`src/rtl/env_sequencer.sv`:
```
// env_sequencer: ADSR-style envelope sequencer for the synth voice.
// A gate (trigger) starts an attack ramp to full scale, decays to the sustain
// level, holds there while the gate stays high, and releases to zero after the
// gate drops. Each ramp advances by STEP once per rate tick. The tick period
// comes from attack/decay/fade, all sampled live every cycle.
//
// Build option: define ENV_SEQUENCER_RETRIGGER_EN for hard retrigger (level
// cleared on every rising gate). Without it, a rising gate keeps the current
// level and ramps up from there (legato).
//
// state   | meaning
// IDLE    | silent, level held at 0, waiting for a rising gate
// ATTACK  | ramping up by STEP per tick until 0xFFFF
// DECAY   | ramping down by STEP per tick until the sustain level
// SUSTAIN | level follows the sustain input every cycle
// RELEASE | ramping down by STEP per tick until 0, then pulse env_done

module env_sequencer #(
    parameter logic [15:0] STEP = 16'd1
) (
    input  logic        wb_clk_i,
    input  logic        wb_rst_ni,
    input  logic        trigger,
    input  logic [26:0] attack,
    input  logic [26:0] decay,
    input  logic [26:0] fade,
    input  logic [15:0] sustain,
    output logic [15:0] env_level,
    output logic [2:0]  env_state,
    output logic        env_active,
    output logic        env_done
);

    localparam logic [2:0] ST_IDLE    = 3'd0;
    localparam logic [2:0] ST_ATTACK  = 3'd1;
    localparam logic [2:0] ST_DECAY   = 3'd2;
    localparam logic [2:0] ST_SUSTAIN = 3'd3;
    localparam logic [2:0] ST_RELEASE = 3'd4;

    logic [2:0]  state_q, state_d;
    logic [15:0] level_q, level_d;
    logic [26:0] cnt_q, cnt_d;
    logic        trig_q;
    logic        done_q, done_d;
    logic        active_q;

    logic        rise, fall;
    logic [26:0] period, period_eff, period_last;
    logic        counting, tick;
    logic [16:0] level_up, level_dn;
    logic [15:0] attack_lvl, decay_lvl, release_lvl;
    logic        gate_held_state;

    assign rise = trigger & ~trig_q;
    assign fall = ~trigger & trig_q;

    // Select the tick period for the current ramping state
    always_comb begin
        period   = 27'd1;
        counting = 1'b0;
        case (state_q)
            ST_ATTACK: begin
                period   = attack;
                counting = 1'b1;
            end
            ST_DECAY: begin
                period   = decay;
                counting = 1'b1;
            end
            ST_RELEASE: begin
                period   = fade;
                counting = 1'b1;
            end
            default: begin
                period   = 27'd1;
                counting = 1'b0;
            end
        endcase
    end

    // A zero period behaves as one (tick every cycle). Comparing with >= lets
    // a shortened period take effect immediately on the running count.
    assign period_eff  = (period == 27'd0) ? 27'd1 : period;
    assign period_last = period_eff - 27'd1;
    assign tick        = counting & (cnt_q >= period_last);

    // Saturating ramp candidates, computed one bit wider to catch wrap
    assign level_up    = {1'b0, level_q} + {1'b0, STEP};
    assign level_dn    = {1'b0, level_q} - {1'b0, STEP};
    assign attack_lvl  = level_up[16] ? 16'hFFFF : level_up[15:0];
    assign decay_lvl   = (level_dn[16] || (level_dn[15:0] <= sustain)) ? sustain : level_dn[15:0];
    assign release_lvl = level_dn[16] ? 16'h0000 : level_dn[15:0];

    assign gate_held_state = (state_q == ST_ATTACK) || (state_q == ST_DECAY) ||
                             (state_q == ST_SUSTAIN);

    // Next state and level; a rising gate outranks everything else
    always_comb begin
        state_d = state_q;
        level_d = level_q;
        done_d  = 1'b0;
        if (rise) begin
            state_d = ST_ATTACK;
`ifdef ENV_SEQUENCER_RETRIGGER_EN
            level_d = 16'h0000;
`else
            if (state_q == ST_IDLE) begin
                level_d = 16'h0000;
            end
`endif
        end else if (fall && gate_held_state) begin
            state_d = ST_RELEASE;
        end else begin
            case (state_q)
                ST_IDLE: begin
                    state_d = ST_IDLE;
                end
                ST_ATTACK: begin
                    if (tick) begin
                        level_d = attack_lvl;
                        if (attack_lvl == 16'hFFFF) begin
                            state_d = ST_DECAY;
                        end
                    end
                end
                ST_DECAY: begin
                    // Already at or below target: settle without waiting a tick
                    if (level_q <= sustain) begin
                        level_d = sustain;
                        state_d = ST_SUSTAIN;
                    end else if (tick) begin
                        level_d = decay_lvl;
                        if (decay_lvl == sustain) begin
                            state_d = ST_SUSTAIN;
                        end
                    end
                end
                ST_SUSTAIN: begin
                    level_d = sustain;
                end
                ST_RELEASE: begin
                    if (level_q == 16'h0000) begin
                        state_d = ST_IDLE;
                        done_d  = 1'b1;
                    end else if (tick) begin
                        level_d = release_lvl;
                        if (release_lvl == 16'h0000) begin
                            state_d = ST_IDLE;
                            done_d  = 1'b1;
                        end
                    end
                end
                default: begin
                    state_d = ST_IDLE;
                    level_d = 16'h0000;
                end
            endcase
        end
    end

    // Rate counter restarts on every state change, on every tick, and rests at 0
    // in the non-ramping states
    always_comb begin
        if ((state_d != state_q) || !counting || tick) begin
            cnt_d = 27'd0;
        end else begin
            cnt_d = cnt_q + 27'd1;
        end
    end

    // State registers with synchronous active-low reset
    always_ff @(posedge wb_clk_i) begin
        if (!wb_rst_ni) begin
            state_q  <= ST_IDLE;
            level_q  <= 16'h0000;
            cnt_q    <= 27'd0;
            trig_q   <= 1'b0;
            done_q   <= 1'b0;
            active_q <= 1'b0;
        end else begin
            state_q  <= state_d;
            level_q  <= level_d;
            cnt_q    <= cnt_d;
            trig_q   <= trigger;
            done_q   <= done_d;
            active_q <= (state_d != ST_IDLE);
        end
    end

    assign env_level  = level_q;
    assign env_state  = state_q;
    assign env_active = active_q;
    assign env_done   = done_q;

endmodule

```
`config.mk`:
```
export PLATFORM = asap7
export DESIGN_NAME = env_sequencer
export DESIGN_NICKNAME = d
export VERILOG_FILES = /design/src/rtl/env_sequencer.sv
export SDC_FILE = /design/constraint.sdc
export NUM_CORES = 1
export LEC_CHECK = 0
export ABC_CLOCK_PERIOD_IN_PS = 980
export BUFFER_PORTS_ARGS = -buffer_cell BUFx4_ASAP7_75t_R
export CAP_MARGIN = 20
export CORE_ASPECT_RATIO = 0.7
export CORE_UTILIZATION = 30
export CORNER = TC
export CTS_CLUSTER_DIAMETER = 50
export DETAILED_ROUTE_END_ITERATION = 6
export PLACE_DENSITY = 0.61
export SYNTH_ARGS = -nofsm -noshare
export SYNTH_HDL_FRONTEND = slang
export SYNTH_SLANG_ARGS = --single-unit
```
`constraint.sdc`:
```
# times in ps, capacitances in fF
create_clock -name wb_clk_i -period 980 [get_ports wb_clk_i]
set_input_delay 196 -clock wb_clk_i [delete_from_list [all_inputs] [get_ports wb_clk_i]]
set_output_delay 196 -clock wb_clk_i [all_outputs]
set_load 2 [all_outputs]
```
==> results of run 1 <==
[Yosys cell counts (all sizes together)]
cell type,instances,area share
AO32,4,0.0044
OA211,70,0.077
AND2,68,0.058
AOI221,12,0.023
NAND3,2,0.0030
XNOR2,56,0.085
OR3,61,0.050
NOR2,14,0.012
OR2,11,0.0091
OA221,2,0.0044
AO221,23,0.032
AO33,1,0.0014
OA222,2,0.0033
AND3,88,0.073
DFFHQN,49,0.13
BUF,70,0.052
OA31,1,0.0021
INV,65,0.027
AO21,50,0.041
AND4,41,0.039
AOI21,14,0.015
AO222,6,0.0099
OA21,31,0.030
AND5,17,0.022
XOR2,16,0.024
OR5,7,0.0077
AO22,4,0.0049
AO31,2,0.0044
OAI21,24,0.026
AOI22,6,0.0082
NAND2,31,0.026
OAI22,2,0.0027
AOI211,8,0.013
AO211,4,0.0088
MAJ,13,0.016
OA22,5,0.0069
OR4,19,0.018
NOR3,17,0.026
[metal layers]
| metal | global-route usage | vias up |
|---|---|---|
| M6 | 0 | 0 |
| M2 | 0.224 | 5351 |
| M5 | 0.0130 | 0 |
| M4 | 0.0298 | 86 |
| M7 | 0 | - |
| M3 | 0.158 | 800 |
| M1 | - | 3586 |
[final cells by class]
cell class	instances	area (µm²)
Inverter	65	2.87
Multi-Input combinational cell	732	83.6
Sequential cell	49	14.3
Tap cell	116	3.38
Clock buffer	6	1.08
Timing Repair Buffer	125	12.7
Clock inverter	2	0.394
Fill cell	1715	233
[per-stage QoR]
step	instance area (µm²)	setup WS, ps	std cells
final	118	102	1095
after global routing	118	72.9	1095
after CTS	118	120	1095
after detailed placement	117	110	1087
after global placement	117	112	1087
after floorplan	106	220	916
[final timing paths]
kind / endpoint / slack [ps] / depth (start not counted)
worst max-delay path: cnt_q[21] / 102 / 15
worst min-delay path: cnt_q[0] / 96 / 1
worst max register to register: cnt_q[21] / 102 / 15
worst min register to register: cnt_q[0] / 96 / 1
[power breakdown]
part / total, W / internal, W / switching [W]
clock: 0.0000465 / 0.0000230 / 0.0000236
combinational: 0.0000772 / 0.0000367 / 0.0000403
sequential: 0.0000606 / 0.0000597 / 0.000000852
total: 0.000184 / 0.000119 / 0.0000648
[logic make-up (layout without fill, tap and decap cells)]
family,after synthesis,count (layout),synth area share
buffers and inverters,135,198,0.0793
AOI/OAI and AO/OA,271,271,0.319
adders and majority gates,13,13,0.0161
DFF,49,49,0.134
xor gates and xnor gates,72,72,0.109
and+or+nand+nor,376,376,0.343
[flip-flops by register name, indices dropped and copies added, names as in the netlist]
register    cells
env_active      1
trig_q          1
env_state       3
env_done        1
cnt_q          27
env_level      16
==> flow_summary.toml, run 1 <==
[sta]
setup_viol = 0
period_needed_ps = 878
hold_viol = 0
relSlewSlack = 0.302
setup-tns-final_ps = 0
slew_violations = 0
whs_ps = 95.6
fin_crit_sh = 0.896
clock_skew_ps = 3.49
rsz0062_at_grt = "no"
tightestPinTransition_ps = 223
fmax_mhz = 1140

[min_path]
hold_class = "register to register"
min_from = "cnt_q[0]"

[power_and_ir_drop]
power_w = 0.000184
p_per_area_nw_per_um2 = 1560
power.leakage_nw = 122
ir_worst_vdd_v = 0.000709

[detailed_routing]
wl_m2_um = 1310
routed.top_layer = "M5"
route.detailed.drc = 0
wl_um = 3240
vias_per_cell = 8.97
dr_total_vias = 9823
wl_m3_um = 1460
ant_nets = 0
wl_m4_um = 401
initialDrtViolationCount = 266
wire_per_inst_um = 2.96
drt-pass1-iter-count = 4

[grt]
grt_max_degree = 48
grt_pass1_wl_um = 4800
grt_pass1_vias = 8492
overflow = 0
grt_use_total = 0.0869

[worst_setup_path]
crit_required_ps = 1020
crit_buf_inv = 1
crit_path_frequent_cell = "AOI211x1"
crit_chain = "INVx1 > AND2x4 > AO221x1 > NOR3x1 > AND5x2 > AOI211x1 > AND4x1 > OR3x1 > OR5x1 > OR3x1 > AOI211x1 > OR3x2 > AOI211x1 > OAI21x1 > OA211x2"
startpoint = "env_state[1]"
timing.critical_path.fanout_max = 27
end_kind = "register"
path_delay_family = "simple AND/OR/NAND/NOR gates"
slowest_delay_ps = 96
startpoint_type = "register"
worstPathArrival_ps = 918
reg2reg_from = "env_state[1]"
critical_path_class = "register to register"
cp_slowest_cell = "DFFHQNx1"

[clock_network]
cts-resized-gates = 0
cts_setup_buffers = 0
cts.htree.levels = 2
clkSlewWorstSetupHoldPaths_ps = 20
cts_tree = "built"
ctsRootBufferMaster = "BUFx8"
cts_buffers = 5
cts.sinks = 49
clockBufferDepth = 2
insertion_delay_ps = 52
postCtsHoldBufs = 0

[layout]
mostFrequentLayoutCells = "BUFx4 (120), AND3x1 (87), OA211x2 (70)"
layout.nets = 1078
layout_commonest_cell = "BUFx4"
syn_to_final_growth_pct = 11.3
drive_gt1_frac = 0.433
diodes = 0
final_util = 0.336

[die]
fp.dieW_um = 24.5
die_height_um = 17.7
die_area_um2 = 435
coreArea_um2 = 352
num_rows = 58
start_util = 0.302
design.portCount = 121

[job]
drv_cap = 0

[synth]
syn_inst = 916
syn_area_um2 = 106
avgSynthCellArea_um2 = 0.116
yosysUniqueCellTypes = 47
yosysSeqAreaShare = 0.134
yosysWarnings = 1
synth_seq_cells = 49
synth_nets = 1016

[placement]
finalWeightedCongestion = 0.607
portBuffers = 120
dp_hpwl_um = 2490

[status]
status = "finished clean"
Power figures use the tool's default switching activity.
==> run 2, diff against run 1 <==
--- a/config.mk
+++ b/config.mk
@@ -5,7 +5,7 @@
 export SDC_FILE = /design/constraint.sdc
 export NUM_CORES = 1
 export LEC_CHECK = 0
-export ABC_CLOCK_PERIOD_IN_PS = 980
+export ABC_CLOCK_PERIOD_IN_PS = 1110
 export BUFFER_PORTS_ARGS = -buffer_cell BUFx4_ASAP7_75t_R
 export CAP_MARGIN = 20
 export CORE_ASPECT_RATIO = 0.7
==> constraint.sdc (replaced) <==
# times in ps, capacitances in fF
create_clock -name wb_clk_i -period 1110 [get_ports wb_clk_i]
set_input_delay 222 -clock wb_clk_i [delete_from_list [all_inputs] [get_ports wb_clk_i]]
set_output_delay 222 -clock wb_clk_i [all_outputs]
set_load 2 [all_outputs]
==> run 2 against run 1 <==
Routed wire length unchanged. Sequential share of layout area is essentially flat. Cell count is essentially flat. Power decreased by 3.5%. Global-route usage is essentially flat. Maximum frequency down 2.2%. Critical path depth did not move. Non-clock buffer count fell by 1. Worst hold slack improved by 3.4 ps. Sequential cell count stayed put. Critical path type unchanged. Critical endpoint is now cnt_q[0].
==> flow_summary.toml, run 2 (synthesized netlist as in run 1, its figures left out) <==
[sta]
relSlewSlack = 0.262
setup_viol = 0
clock_skew_ps = 4.87
fin_crit_sh = 0.809
period_needed_ps = 898
tightestPinTransition_ps = 236
rsz0062_at_grt = "no"
hold_viol = 0
fmax_mhz = 1110
whs_ps = 99.0
setup-tns-final_ps = 0
slew_violations = 0

[placement]
placed_area_um2 = 117
finalWeightedCongestion = 0.626
dp_hpwl_um = 2480
portBuffers = 120

[die]
fp.dieW_um = 24.5
num_rows = 58
start_util = 0.302
die_height_um = 17.7
design.portCount = 121
coreArea_um2 = 352
die_area_um2 = 435

[worst_setup_path]
timing.critical_path.fanout_max = 35
startpoint_type = "register"
critical_path_class = "register to register"
worstPathArrival_ps = 939
end_kind = "register"
crit_required_ps = 1151

[layout]
nFillCells = 1682
drive_gt1_frac = 0.433
top_register = "cnt_q"
layout.nets = 1077
layout_commonest_cell = "BUFx4"
diodes = 0
mostFrequentLayoutCells = "BUFx4 (120), AND3x1 (87), OA211x2 (70)"
fin_area_um2 = 119
final_util = 0.338
syn_to_final_growth_pct = 11.8
largest_register_ffs = 27

[clock_network]
clockBufferDepth = 2
cts-resized-gates = 0
ctsRootBufferMaster = "BUFx8"
cts_buffers = 5
insertion_delay_ps = 54
cts.htree.levels = 2
cts.sinks = 49
cts_tree = "built"
cts_setup_buffers = 0
clkSlewWorstSetupHoldPaths_ps = 21
postCtsHoldBufs = 0

[job]
drv_cap = 0

[detailed_routing]
initialDrtViolationCount = 351
vias_per_cell = 9.04
wl_um = 3240
drt-pass1-iter-count = 4
wl_m4_um = 414
wl_m3_um = 1380
route.detailed.drc = 0
ant_nets = 0
wl_m2_um = 1350
wire_per_inst_um = 2.96
dr_total_vias = 9887

[power_and_ir_drop]
internal-power_w = 0.000119
switching_share = 0.328
seq_power_share = 0.304
ir_worst_vdd_v = 0.000896
clockPowerShare = 0.317
p_per_area_nw_per_um2 = 1500
switching_power_w = 0.0000584
power.leakage_nw = 123
power_frac_comb = 0.380

[min_path]
hold_class = "register to register"

[grt]
grt_use_total = 0.0870
grt_pass1_vias = 8352
grt_pass1_wl_um = 4760
overflow = 0
grt_max_degree = 48

[status]
status = "finished clean"
run 2: cell count changes in the layout (fill, tap and decap cells not counted), sizes merged:
cell	previous run	this run
INV	66	65
run 2: power by group through the flow:
stage	Sequential, W	Combinational (W)	Clock, W
3_5_place_dp	0.0000562	0.0000667	0
5_1_grt	0.0000540	0.0000698	0.0000587
2_1_floorplan	0.0000554	0.0000515	0
4_1_cts	0.0000540	0.0000669	0.0000567
3_3_place_gp	0.0000562	0.0000665	0
6_report	0.0000540	0.0000675	0.0000563
run 2: worst max-delay path, stage by stage (launching register included):
cell	delay (ps)
DFFHQNx1	121
INVx2	95
AND3x1	43
OR3x1	44
OR4x1	49
OR5x1	81
OAI21x1	51
OA21x2	41
NOR2x1	16
OR5x1	56
OR3x1	40
AOI211x1	18
OR3x2	30
AOI211x1	29
OAI21x1	95
OA211x2	54
run 2: path summary, 6_finish.rpt:
kind | start | endpoint | slack [ps] | depth (start not counted)
min reg2reg | cnt_q[0] | cnt_q[0] | 99 | 1
min | cnt_q[0] | cnt_q[0] | 99 | 1
max | env_state[2] | cnt_q[0] | 212 | 15
max reg2reg | env_state[2] | cnt_q[0] | 212 | 15
run 2: stage by stage:
step                      total power [W]  std cells  setup slack [ps]
final                            0.000178       1094               212
after global routing             0.000183       1094               175
after CTS                        0.000178       1094               222
after detailed placement         0.000123       1086               210
after global placement           0.000123       1086               218
after floorplan                  0.000107        916               324
run 2: layout make-up:
type / count / area, µm² / share of cell area
clock inverter: 1 / 0.350 / 0.00295
inverter: 65 / 2.87 / 0.0242
sequential: 49 / 14.3 / 0.120
timing repair buffer: 124 / 12.6 / 0.106
tap: 116 / 3.38 / 0.0285
multi-input combinational: 732 / 83.6 / 0.703
clock buffer: 7 / 1.75 / 0.0147
run 2: per-layer routing:
layer  up-vias  GRT usage
M7           -          0
M6           0          0
M5           5     0.0169
M4         105     0.0308
M3         810      0.150
M2        5383      0.230
M1        3584          -
